$ cat config.mk
export PLATFORM = ihp-sg13g2
export DESIGN_NAME = mul_product_accumulator
export DESIGN_NICKNAME = d
export VERILOG_FILES = /design/src/rtl/mul_product_accumulator.sv
export SDC_FILE = /design/constraint.sdc
export NUM_CORES = 1
export LEC_CHECK = 0
export ABC_AREA = 1
export ABC_CLOCK_PERIOD_IN_PS = 3330
export BUFFER_PORTS_ARGS = -buffer_cell sg13g2_buf_2
export CAP_MARGIN = 0
export CELL_PAD_IN_SITES_DETAIL_PLACEMENT = 2
export CELL_PAD_IN_SITES_GLOBAL_PLACEMENT = 2
export CORE_ASPECT_RATIO = 1.75
export CORE_UTILIZATION = 39
export CTS_CLUSTER_DIAMETER = 150
export CTS_CLUSTER_SIZE = 8
export DETAILED_ROUTE_END_ITERATION = 16
export MAX_ROUTING_LAYER = Metal4
export PLACE_DENSITY_LB_ADDON = 0.2
export SLEW_MARGIN = 30
export SYNTH_ARGS = -nofsm -noshare
export SYNTH_HDL_FRONTEND = slang
export SYNTH_SLANG_ARGS = --single-unit
$ cat constraint.sdc
create_clock -name clk -period 3.33 [get_ports clk]
set_input_delay 0.1665 -clock clk [delete_from_list [all_inputs] [get_ports clk]]
set_output_delay 0.1665 -clock clk [all_outputs]
set_load 0.1 [all_outputs]
$ cat src/rtl/mul_product_accumulator.sv
// Product-stream accumulator: sums packets of 2N-bit multiplier products
// (signed or unsigned per beat) into an ACC_W-bit sum. One result beat
// carrying sum, beat count, overflow and mixed-mode error is emitted per packet.
module mul_product_accumulator #(
  parameter int N     = 8,
  parameter int ACC_W = 2*N+4,
  parameter int CNT_W = 8
) (
  input  logic             clk,
  input  logic             rst_n,
  input  logic             in_valid,
  output logic             in_ready,
  input  logic [2*N-1:0]   in_prod,
  input  logic             in_sign,
  input  logic             in_last,
  output logic             out_valid,
  input  logic             out_ready,
  output logic [ACC_W-1:0] out_sum,
  output logic [CNT_W-1:0] out_count,
  output logic             out_ovf,
  output logic             out_err
);

  localparam int PW = 2*N;

  typedef enum logic {
    ACCUM = 1'b0,
    HOLD  = 1'b1
  } state_t;

  // Registered state
  state_t             state_q, state_d;
  logic [ACC_W-1:0]   acc_q, acc_d;
  logic [CNT_W-1:0]   count_q, count_d;
  logic               ovf_q, ovf_d;
  logic               err_q, err_d;
  logic               pkt_sign_q, pkt_sign_d;
  logic               out_valid_q, out_valid_d;
  logic [ACC_W-1:0]   out_sum_q, out_sum_d;
  logic [CNT_W-1:0]   out_count_q, out_count_d;
  logic               out_ovf_q, out_ovf_d;
  logic               out_err_q, out_err_d;

  // Per-beat datapath
  logic signed [PW-1:0] prod_s;
  logic [ACC_W-1:0]     ext;
  logic [ACC_W:0]       sum_full;
  logic [ACC_W-1:0]     sum_n;
  logic                 carry;
  logic                 first_beat;
  logic                 mode_sign;
  logic                 beat_ovf;
  logic [CNT_W-1:0]     count_inc;
  logic                 ovf_n;
  logic                 err_n;
  logic                 accept;

  // Ready depends only on state so upstream never sees a combinational loop
  assign in_ready = (state_q == ACCUM);
  assign accept   = in_valid && in_ready;

  // Extend the beat, add it, and work out the updated packet statistics
  always_comb begin
    prod_s     = in_prod;
    ext        = in_sign ? ACC_W'(prod_s) : ACC_W'(in_prod);
    sum_full   = {1'b0, acc_q} + {1'b0, ext};
    sum_n      = sum_full[ACC_W-1:0];
    carry      = sum_full[ACC_W];
    first_beat = (count_q == '0);
    // The first beat defines the packet's mode before pkt_sign is written
    mode_sign  = first_beat ? in_sign : pkt_sign_q;
    if (mode_sign) begin
      beat_ovf = (acc_q[ACC_W-1] == ext[ACC_W-1]) && (sum_n[ACC_W-1] != acc_q[ACC_W-1]);
    end else begin
      beat_ovf = carry;
    end
    count_inc = (count_q == {CNT_W{1'b1}}) ? count_q : count_q + 1'b1;
    ovf_n     = ovf_q | beat_ovf;
    err_n     = err_q | (!first_beat && (in_sign != pkt_sign_q));
  end

  // Next-state logic: accumulate in ACCUM, publish on last beat, drain in HOLD
  always_comb begin
    state_d     = state_q;
    acc_d       = acc_q;
    count_d     = count_q;
    ovf_d       = ovf_q;
    err_d       = err_q;
    pkt_sign_d  = pkt_sign_q;
    out_valid_d = out_valid_q;
    out_sum_d   = out_sum_q;
    out_count_d = out_count_q;
    out_ovf_d   = out_ovf_q;
    out_err_d   = out_err_q;

    case (state_q)
      ACCUM: begin
        if (accept) begin
          if (first_beat) begin
            pkt_sign_d = in_sign;
          end
          if (in_last) begin
            out_sum_d   = sum_n;
            out_count_d = count_inc;
            out_ovf_d   = ovf_n;
            out_err_d   = err_n;
            out_valid_d = 1'b1;
            acc_d       = '0;
            count_d     = '0;
            ovf_d       = 1'b0;
            err_d       = 1'b0;
            state_d     = HOLD;
          end else begin
            acc_d   = sum_n;
            count_d = count_inc;
            ovf_d   = ovf_n;
            err_d   = err_n;
          end
        end
      end
      HOLD: begin
        // Data outputs keep their values after the handshake
        if (out_ready) begin
          out_valid_d = 1'b0;
          state_d     = ACCUM;
        end
      end
      default: begin
        state_d = ACCUM;
      end
    endcase
  end

  // State registers with synchronous active-low reset discarding any packet or held result
  always_ff @(posedge clk) begin
    if (!rst_n) begin
      state_q     <= ACCUM;
      acc_q       <= '0;
      count_q     <= '0;
      ovf_q       <= 1'b0;
      err_q       <= 1'b0;
      pkt_sign_q  <= 1'b0;
      out_valid_q <= 1'b0;
      out_sum_q   <= '0;
      out_count_q <= '0;
      out_ovf_q   <= 1'b0;
      out_err_q   <= 1'b0;
    end else begin
      state_q     <= state_d;
      acc_q       <= acc_d;
      count_q     <= count_d;
      ovf_q       <= ovf_d;
      err_q       <= err_d;
      pkt_sign_q  <= pkt_sign_d;
      out_valid_q <= out_valid_d;
      out_sum_q   <= out_sum_d;
      out_count_q <= out_count_d;
      out_ovf_q   <= out_ovf_d;
      out_err_q   <= out_err_d;
    end
  end

  assign out_valid = out_valid_q;
  assign out_sum   = out_sum_q;
  assign out_count = out_count_q;
  assign out_ovf   = out_ovf_q;
  assign out_err   = out_err_q;

endmodule

# [After elaboration in Yosys (flattened, before gate mapping)]
# Cells that the tools add are included.
[totals] elab_cells=47 register_bits=63 out_inout_bits=32 inputBits=22
[op_classes] n_eq_ne=7 n_addsub=2 n_mux=16 n_bitwise=3 n_reduce_logical=8
[op_table] op="two-way mux 20 bit" count=2
[op_table] op="adder 20 x 20 -> 21 bit" count=1
[op_table] op="two-way mux 8 bit" count=2
[op_table] op="two-way mux 1 bit" count=10
[op_table] op="adder 8 x 1 -> 8 bit (second input constant)" count=1
[op_table] op="equality test 8 bit (second input constant)" count=1
[op_table] op="logical NOT 8 bit" count=1
[op_table] op="AND reduction 3 bit" count=2
[op_table] op="inequality test 2 x 1 -> 1 bit (second input constant)" count=2
[op_table] op="case mux 1 bit (2 select lines)" count=2
[op_table] op="logical AND 1 bit" count=3
[op_table] op="inequality test 1 bit" count=2
[op_table] op="inequality test 2 bit (second input constant)" count=1
[op_table] op="bitwise OR 1 bit" count=2
[op_table] op="AND reduction 2 bit" count=1
[op_table] op="equality test 1 bit" count=1
[op_table] op="logical NOT 1 bit" count=1
[op_table] op="NOT 1 bit" count=1

# [Depth between registers and ports, before layout]
# Gate-level depths: netlist of run 1.
[depth] depth_word=7 mapped_depth=26

# [Worst setup path before layout of run 1]
# OpenSTA, ideal clock, no wires.
[synth_path] kind="register -> register" start="register acc_q[0]" end="register ovf_q" path_stages_with_launch=25 n_path_buf=0 t_arrival_ps=1616 setup_ps=124 setup_slack_ps=1590 cell_sequence="dfrbpq_1 nand2_2 o21ai_1 nand2_1 nand2_2 nand2_2 nand2_2 nand2_2 nand2_2 nand3_1 nand2_2 nand2_2 nand2_2 nand2_2 nand3_1 nand4_1 nand2_1 nand3_1 nand2_1 nand2_2 o21ai_1 nand2_1 nand2_2 nand2_2 a21oi_2"
[synth_via] elab_chain_cells=6
[synth_rtl] element="from (decl)" line_no="33" text="logic [ACC_W-1:0] acc_q, acc_d;"
[synth_rtl] element="from (signal assigned)" line_no="138" text="acc_q <= '0;"
[synth_rtl] element="from (signal assigned)" line_no="150" text="acc_q <= acc_d;"
[synth_rtl] element="adder 20 x 20 -> 21 bit (*)" line_no="66" text="sum_full = {1'b0, acc_q} + {1'b0, ext};"
[synth_rtl] element="inequality test 1 bit" line_no="73" text="beat_ovf = (acc_q[ACC_W-1] == ext[ACC_W-1]) && (sum_n[ACC_W-1] != acc_q[ACC_W-1]);"
[synth_rtl] element="logical AND 1 bit" line_no="73"
[synth_rtl] element="two-way mux 1 bit (*)" line_no="72" text="if (mode_sign) begin"
[synth_rtl] element="bitwise OR 1 bit (*)" line_no="78" text="ovf_n = ovf_q | beat_ovf;"
[synth_rtl] element="two-way mux 1 bit (*)" line_no="102" text="if (in_last) begin"
[synth_rtl] element="to (signal assigned)" line_no="152" text="ovf_q <= ovf_d;"
[synth_rtl] element="to (decl)" line_no="35" text="logic ovf_q, ovf_d;"
# Every way passes the cells marked *; elsewhere a longest branch is shown, timed or not.
# A chain may end at the register's enable or synchronous reset.

# [Worst setup path after layout of run 1]
# Same ends and word-level chain as after synthesis.

==> metrics.txt, run 1 <==
status=complete, but fails checks; violated checks=max-fanout violations; Post-CTS Setup Repair Bufs=0; Clock Latency Late Sink=0.29 ns; first-pass GRT wire length=23400 um; CTS Buf Count=17; total I/O pin count=54; clock buffer depth=2; dpl cell area=7330 um^2; Finish-stage setup viols=0; crit path kind=register to register; crit-path max FO=3; chip width=131 um; endpoint class of the critical path=register; final WL=14500 um; routed vias=3121; commonest non-fill, non-tap cells in the layout=nand2_1, inv_1, dfrbpq_1, tiehi, buf_2; most common cell after layout, fill and taps aside=nand2_1; slack of the critical path=1.27 ns; pin count of the biggest net entering global routing=17; gpl congestion=0.658; hold_buf cts=0; Pre-Repair DR Iteration Count=4; share of post-route cells with drive strength above 1=14.9%; Metal2 GRT Util=23.2%; crit share post-route=61.8%; # port buffers=53; DRC=0; routed length on Metal4=225 um; wire per inst=24.1 um; drt first-iter violations=121; Placement Rows=44; Area growth, synth to finish=27.2%; routed vias/inst=5.21; fmax=0.486 GHz; slowest CP cell=dfrbpq_1; most frequent CP cell=nand2_2; pins over their fanout limit=1; Cell Area, Synth=6350 um^2; Final HPWL DP=11500 um; Die H=204 um; top cells by area in the synthesized netlist=dfrbpq_1, nand2_1, o21ai_1; leakage power=513 nW; Setup Skew=0.00357 ns; initial core utilization=39.8%; synthesized netlist cell count=460; Crit path required time=3.50 ns; PD cells=284 nW/um^2; Synth area leader=dfrbpq_1; RSZ-0062 raised after global routing=false; Min-Delay Path Class=primary input to register; Metal2 wire length=9190 um; GRT Total Usage=11.0%; synthesis-stage register bit count=63; actual slew at the worst max-slew pin=0.370 ns; Sum Neg Setup Slack=0 ns; Metal4 Use GR=0.193%; worst rel slew slack=85.3%; Core ar.=16000 um^2; Tmin final=2.06 ns; # nets final=622; H-tree depth=4; worst hold slack=0.0473 ns; GR Layer Usage Metal3=9.97%; Max-Cap Viols=0; Tapcells=0; Metal3 WL=5040 um; vias in the first global route=3537; CTS tree=built; top-area cell type share of the netlist area=48.6%; worst-path cell chain=nand2_2, o21ai_1, nand2_1, nand2_2, nand2_2, nand2_2, nand2_2, nand2_2, nand3_1, nand2_2, nand2_2, nand2_2, nand2_2, nand3_1, nand4_1, nand2_1, nand3_1, nand2_1, nand2_2, o21ai_1, nand2_1, nand2_2, nand2_2, a21oi_2; yosys warns=1; clock sink total=63; library cells used by synthesis=24; VDD IR max=4.23 mV; startpoint type of the worst setup path=register; initial antenna violation count=0; Slew Viols, Final=0; PostCTS Resize Cnt=0; antenna cells=0; Worst path max stage delay=0.21 ns; synthesized area per cell=13.8 um^2; GRT overflow=0; CTS Root Buffer Type=buf_8; Hold Fails Final Rpt=0; clock-pin slew on the worst setup and hold paths=0.03 ns; design area=8080 um^2; CP arrival=2.23 ns; DP Worst Slack=1.30 ns; GRT busiest layer=Metal2; register area share after synthesis=48.6%; Die ar.=26800 um^2; Post-DRT Antenna Nets=0
[kinds of logic after synthesis]
| logic type | count (synthesis) | share of synthesized area, % |
|---|---|---|
| simple gates | 206 | 25.6 |
| compound gates | 87 | 12.7 |
| buf+inv | 76 | 6.91 |
| flops | 63 | 48.6 |
| xor+xnor | 27 | 6.17 |
| other cells | 1 | 0.114 |
[state kept, by name, indices dropped and copies added, names as in the netlist]
name,cells
acc_q,20
out_sum,20
count_q,8
out_count,8
err_q,1
out_err,1
out_ovf,1
out_valid,1
ovf_q,1
pkt_sign_q,1
state_q,1
[final timing paths]
| kind | start | cells after the start | slack, ns | to |
|---|---|---|---|---|
| max | acc_q[0] | 24 | 1.27 | ovf_q |
| min | rst_n | 3 | 0.05 | pkt_sign_q |
| min reg2reg | out_count[0] | 2 | 0.30 | out_count[0] |
| max reg2reg | acc_q[0] | 24 | 1.27 | ovf_q |
[critical path, delay by kind of cell (launching register included)]
| family | cells | cell delay, ns |
|---|---|---|
| AOI/OAI and AO/OA | 3 | 0.34 |
| DFF | 1 | 0.21 |
| and+or+nand+nor | 21 | 1.40 |
[area by class of cell]
class / count / area, um^2
Fill cell: 1094 / 7890
Sequential cell: 63 / 3090
Timing Repair Buffer: 73 / 626
Clock buffer: 17 / 749
Multi-Input combinational cell: 320 / 2820
Tie cell: 63 / 457
Inverter: 62 / 337
Clock inverter: 1 / 5.44
[layer usage]
layer,part of all wire [%],vias up
Metal4,1.6,0
Metal3,35,33
Metal5,0,-
Metal2,64,1387
Metal1,-,1701
[synthesized netlist by cell type]
library cell,instances
nand2_1,116
dfrbpq_1,63
inv_1,62
o21ai_1,47
nor2_1,44
a21oi_1,35
nand2_2,17
xnor2_1,17
buf_1,14
xor2_1,10
nand3_1,8
nand2b_1,5
a22oi_1,3
nand4_1,3
nor2b_1,3
nor3_1,3
or2_1,3
a21o_1,1
a21oi_2,1
and2_1,1
and4_1,1
nor2_2,1
nor4_1,1
tiehi,1
[report_power, final]
| group | internal, mW | switching [mW] |
|---|---|---|
| Sequential | 1.07 | 0.0134 |
| Combinational | 0.0578 | 0.165 |
| Clock | 0.718 | 0.273 |
[metrics by stage]
step                      util [%]  power, mW  std cells
after floorplan                  -       1.25        522
after global placement        45.9       1.30        581
after detailed placement      45.9       1.31        581
after CTS                     50.6       2.31        599
after global routing          50.6       2.37        599
final                         50.6       2.29        599
No activity file was read; power rests on OpenSTA's default activity.
==> inputs of run 2 (changes only) <==
ABC_CLOCK_PERIOD_IN_PS = 1800   (was 3330)
CORE_UTILIZATION = 33   (was 39)
clock period = 1.8 ns   (was 3.33 ns; I/O delays follow)
==> run 2 against run 1 <==
Effect of this change: clock skew increased by 0.010 ns; setup slack got worse by 1.4 ns; global-route usage decreased by 1.1 points; the flow finishes with violations (max-fanout violations, negative setup slack); die area increased by 14%; largest power group unchanged; sequential cell count unchanged.
==> metrics.txt, run 2 (synthesis gave the netlist of run 1 again) <==
status=complete, but fails checks; violated checks=max-fanout violations, negative setup slack; CP arrival=2.10 ns (-0.13 ns); total I/O pin count=54 (unchanged); H-tree depth=4 (unchanged); final WL=15000 um (+3.7%); Crit path required time=1.97 ns (-1.53 ns); endpoint class of the critical path=register; fillers=1338 (+22%); Final Util=44.4% (-6.2 points); pin count of the biggest net entering global routing=17 (unchanged); GR Layer Usage Metal3=9.34% (-0.63 points); worst rel slew slack=90.6% (+5.3 points); share of post-route cells with drive strength above 1=16.3% (+1.4 points); vias in the first global route=3585 (+1.4%); Clock Latency Late Sink=0.30 ns (about the same); Slew Viols, Final=0 (unchanged); startpoint type of the worst setup path=register; dpl cell area=7410 um^2 (+1.1%); Die ar.=30600 um^2 (+14%); drt first-iter violations=91 (-25%); Core ar.=18900 um^2 (+18%); placed cells=592 (+1.9%); Max-Cap Viols=0 (unchanged); RSZ-0062 raised after global routing=true; Tapcells=0 (unchanged); initial antenna violation count=0 (unchanged); VDD IR max=13.0 mV (+210%); Pre-Repair DR Iteration Count=7 (+3); Hold Fails Final Rpt=0 (unchanged); commonest non-fill, non-tap cells in the layout=nand2_1, inv_1, tiehi, dfrbpq_1, buf_2; antenna cells=0 (unchanged); # port buffers=53 (unchanged); leakage power=671 nW (+31%); Area growth, synth to finish=32.0%; DRC=0 (unchanged); crit share post-route=107% (+45 points); CTS Root Buffer Type=buf_8; clock sink total=63 (unchanged); Min-Delay Path Class=primary input to register; # nets final=656 (+5.5%); area of the multi-input gates=2860 um^2 (+1.4%); crit path kind=register to register; crit-path max FO=3 (unchanged); fmax=0.519 GHz (+6.8%); most common cell after layout, fill and taps aside=nand2_1; Placement Rows=48 (+9.1%); routed vias=3206 (+2.7%); chip width=140 um (+6.4%); Final HPWL DP=11800 um (+2.0%); post-route insts no fill=633 (+5.7%); gpl congestion=0.626 (-4.9%); first-pass GRT wire length=23900 um (+1.9%); DP Worst Slack=-0.135 ns (-1.43 ns); GRT Total Usage=9.88% (-1.1 points); CTS tree=built; clock-pin slew on the worst setup and hold paths=0.03 ns (about the same); Metal2 GRT Util=20.4% (-2.8 points); Metal4 Use GR=0.0751% (-0.12 points); PD cells=510 nW/um^2 (+80%); Tmin final=1.93 ns (-0.131 ns); GRT overflow=0 (unchanged); pins over their fanout limit=1 (unchanged); wire per inst=23.7 um (-1.9%); initial core utilization=33.6% (-6.2 points); Post-DRT Antenna Nets=0 (unchanged); Die H=219 um (+7.2%); slack of the critical path=-0.127 ns (-1.40 ns); clock buffer depth=2 (unchanged); Finish-stage setup viols=9 (+9); design area=8390 um^2 (+3.8%); actual slew at the worst max-slew pin=0.236 ns (-0.134 ns); GRT busiest layer=Metal2; routed vias/inst=5.06 (-2.8%); CTS Buf Count=17 (unchanged); Register Area=3090 um^2 (+0.12%); Setup Skew=0.0140 ns (+0.0105 ns)
==> run 2: changes by cell type in the layout (fill, tap and decap cells not counted), moves of 2 or more <==
cell and delta:
dfrbpq_1 -2, nand2_2 +5, dfrbpq_2 +2, a21oi_2 +4
nand2_1 -5, buf_1 +30, a21oi_1 -4, buf_2 +3
==> run 2: final cells by class <==
type / count / area share, %
Inverter: 62 / 4.02
Sequential cell: 63 / 36.8
Clock buffer: 17 / 8.94
Multi-Input combinational cell: 320 / 34.1
Tie cell: 63 / 5.45
Timing Repair Buffer: 107 / 10.6
Clock inverter: 1 / 0.0649
==> run 2: metrics by stage <==
step           hold slack [ns]  setup TNS (ns)  power, mW
2_1_floorplan            0.177               0       2.31
3_3_place_gp             0.267         -0.0162       2.42
3_5_place_dp             0.272          -0.505       2.43
4_1_cts                0.00303          -0.541       4.32
5_1_grt                 0.0156           -3.71       4.44
6_report                0.0230          -0.724       4.28
==> run 2: worst max-delay path, cell delays in order (launching register included) <==
cell and delay (ns):
dfrbpq_2 0.19, nand2_2 0.05, o21ai_1 0.13, nand2_1 0.09, nand2_2 0.05, nand2_2 0.06, nand2_2 0.05, nand2_2 0.05
nand2_2 0.04, nand3_1 0.09, nand2_2 0.07, nand2_2 0.05, nand2_2 0.04, nand2_2 0.05, buf_1 0.08, nand2_2 0.04
nand2_2 0.05, nand2_2 0.04, nand2_2 0.04, nand2_2 0.04, nand2_2 0.05, nand2_2 0.05, nand4_1 0.11, nand2_1 0.07
a21oi_2 0.06, nand2_2 0.05, nand2_2 0.05, a21oi_2 0.06
==> run 2: layer usage <==
layer   vias up  wire, um
Metal1     1773         -
Metal2     1413      9440
Metal3       20      5330
Metal4        0       218
Metal5        -         0
==> run 2: path summary, 6_finish.rpt <==
check / end / startpoint / slack, ns / depth (start not counted)
worst max-delay path: ovf_q / acc_q[0] / -0.13 / 27
worst min-delay path: state_q / out_ready / 0.02 / 3
worst max register to register: ovf_q / acc_q[0] / -0.13 / 27
worst min register to register: out_count[2] / out_count[2] / 0.30 / 2
==> run 2: power breakdown <==
group	switching [mW]	internal [mW]
logic	0.314	0.123
clock network	0.516	1.33
registers	0.0242	1.97
==> run 2: repair_timing <==
action	4_1_cts	5_1_grt
hold buffers	1	0
setup buffers	21	10
pin swaps	7	6
endpoints found under the hold margin	1	0
endpoints found under the setup margin	10	21
resized for setup	8	6
==> inputs of run 3 (changes only) <==
ABC_AREA = 0   (was 1)
CELL_PAD_IN_SITES_DETAIL_PLACEMENT = not set   (was 2)
CELL_PAD_IN_SITES_GLOBAL_PLACEMENT = not set   (was 2)
CORE_UTILIZATION = 53   (was 33)
==> run 3 against run 2 <==
Effect of this change: the run ends with max-fanout violations unresolved; synthesized cell count up 6.5%; total power rose by 0.54%; setup slack gained 0.17 ns.
==> metrics.txt, run 3 <==
Commonest cells post-synth=dfrbpq_1, nand2_1, o21ai_1, nor2_1, a21oi_1; GRT overflow=0 (unchanged); Crit path required time=1.97 ns (about the same); VDD IR max=11.3 mV (-13%); vias in the first global route=3562 (-0.64%); routed vias/inst=5.88 (+16%); violated checks=max-fanout violations; crit path kind=register to register; Synth area leader=dfrbpq_1; Clock Latency Late Sink=0.30 ns (about the same); count leader, synth=dfrbpq_1; chip width=123 um (-12%); Finish-stage setup viols=0 (-9); register area share after synthesis=42.9% (-5.7 points); worst rel slew slack=84.5% (-6.0 points); Placement Rows=40 (-17%); Hold Fails Final Rpt=0 (unchanged); crit share post-route=97.4% (-9.7 points); fillers=676 (-49%); pin count of the biggest net entering global routing=17 (unchanged); routed vias=3691 (+15%); actual slew at the worst max-slew pin=0.388 ns (+0.152 ns); GR Layer Usage Metal3=11.4% (+2.0 points); pins over their fanout limit=1 (unchanged); Slew Viols, Final=0 (unchanged); total I/O pin count=54 (unchanged); library cells used by synthesis=30 (+25%); Post-DRT Antenna Nets=0 (unchanged); drt first-iter violations=191 (+110%); top cells by area in the synthesized netlist=dfrbpq_1, o21ai_1, xnor2_1; final WL=14100 um (-5.7%); Metal2 GRT Util=24.4% (+4.0 points); Cell Area, Synth=7190 um^2 (+13%); CTS Buf Count=17 (unchanged); commonest non-fill, non-tap cells in the layout=tiehi, dfrbpq_1, buf_2, nand2_1, o21ai_1; synthesis-stage register bit count=63 (unchanged); # port buffers=53 (unchanged); Tapcells=0 (unchanged); Setup Skew=0.0177 ns (+0.00364 ns); DP Worst Slack=0.0273 ns (+0.162 ns); Max-Cap Viols=0 (unchanged); clock buffer depth=2 (unchanged); initial antenna violation count=0 (unchanged); CTS tree=built; CTS Root Buffer Type=buf_8; clock sink total=63 (unchanged); slack of the critical path=0.0474 ns (+0.174 ns); endpoint class of the critical path=register; startpoint type of the worst setup path=register; leakage power=322 nW (-52%); initial core utilization=54.4% (+21 points); PD cells=485 nW/um^2 (-5.0%); antenna cells=0 (unchanged); Core ar.=13200 um^2 (-30%); GRT busiest layer=Metal2; most common cell after layout, fill and taps aside=tiehi; Final HPWL DP=10800 um (-7.7%); gpl congestion=0.607 (-2.9%); synthesized area per cell=14.7 um^2 (+6.3%); GRT Total Usage=12.0% (+2.1 points); top-area cell type share of the netlist area=42.9% (-5.7 points); yosys warns=1 (unchanged); Sum Neg Setup Slack=0 ns (+0.724 ns); wire per inst=22.5 um (-5.0%); CP arrival=1.92 ns (-0.18 ns); synthesized netlist cell count=490 (+6.5%); main flop type after synthesis=dfrbpq_1; Pre-Repair DR Iteration Count=4 (-3); H-tree depth=4 (unchanged); first-pass GRT wire length=22400 um (-6.0%); Tmin final=1.75 ns (-0.174 ns); status=complete, but fails checks; fmax=0.571 GHz (+9.9%); Min-Delay Path Class=primary input to register; Die ar.=23300 um^2 (-24%); DRC=0 (unchanged); clock-pin slew on the worst setup and hold paths=0.03 ns (about the same); crit-path max FO=4 (+1); # nets final=651 (-0.76%); Metal4 Use GR=0.321% (+0.25 points); Area growth, synth to finish=23.4%; Die H=189 um (-13%); share of post-route cells with drive strength above 1=13.4% (-2.9 points)
[run 3: area by class of cell]
cell class                      count  area, um^2  share of cell area, %
Multi-Input combinational cell    363        3590                   40.4
Sequential cell                    63        3090                   34.9
Timing Repair Buffer              104         893                   10.1
Clock buffer                       17         749                   8.44
Tie cell                           63         457                   5.15
Inverter                           17        92.5                   1.04
Clock inverter                      1        5.44                 0.0613
[run 3: critical path: stages, from the launching register on]
cell and delay (ns):
dfrbpq_1 0.23, or2_1 0.13, and4_1 0.16, a221oi_1 0.08, buf_2 0.12, o21ai_1 0.12, nand4_1 0.16, a21o_1 0.17
o21ai_1 0.17, mux2_2 0.22, a21oi_1 0.08
[run 3: logic make-up (layout without fill, tap and decap cells)]
| group | Yosys count | count (layout) | synth area share, % |
|---|---|---|---|
| flip-flops | 63 | 63 | 42.9 |
| other | 1 | 63 | 0.101 |
| multiplexers | 6 | 6 | 1.54 |
| AO/OA/AOI/OAI | 128 | 128 | 17.9 |
| AND/OR/NAND/NOR | 188 | 188 | 22.0 |
| XOR/XNOR | 41 | 41 | 8.28 |
| buffers and inverters | 63 | 139 | 7.29 |
[run 3: stage by stage]
stage,cells,hold slack [ns],total power [mW],instance area [um^2],util (%)
final,628,0.0706,4.30,8880,67.2
after detailed placement,602,0.275,2.47,8010,60.6
after CTS,621,0.0618,4.32,8780,66.5
after global routing,628,0.0775,4.43,8880,67.2
after floorplan,552,0.224,2.36,7640,-
after global placement,602,0.270,2.47,8010,60.6
[run 3: report_power, final]
group | internal [mW] | switching [mW]
clock network | 1.33 | 0.499
logic | 0.147 | 0.322
registers | 1.97 | 0.0321
[run 3: path summary, 6_finish.rpt]
check / slack [ns] / from / depth (start not counted) / endpoint
max: 0.05 / acc_q[5] / 10 / acc_q[19]
min reg2reg: 0.28 / out_count[0] / 2 / out_count[0]
min: 0.07 / in_prod[0] / 3 / out_sum[0]
max reg2reg: 0.05 / acc_q[5] / 10 / acc_q[19]
[run 3: what timing repair did]
action	in CTS	in global routing
resized for setup	0	10
endpoints found under the hold margin	1	0
hold buffers	1	0
setup endpoints to repair	0	15
setup buffers	0	7
[run 3: metal layers]
layer	routed length [um]	part of all wire, %
Metal5	0	0
Metal2	8370	59
Metal4	567	4.0
Metal3	5190	37
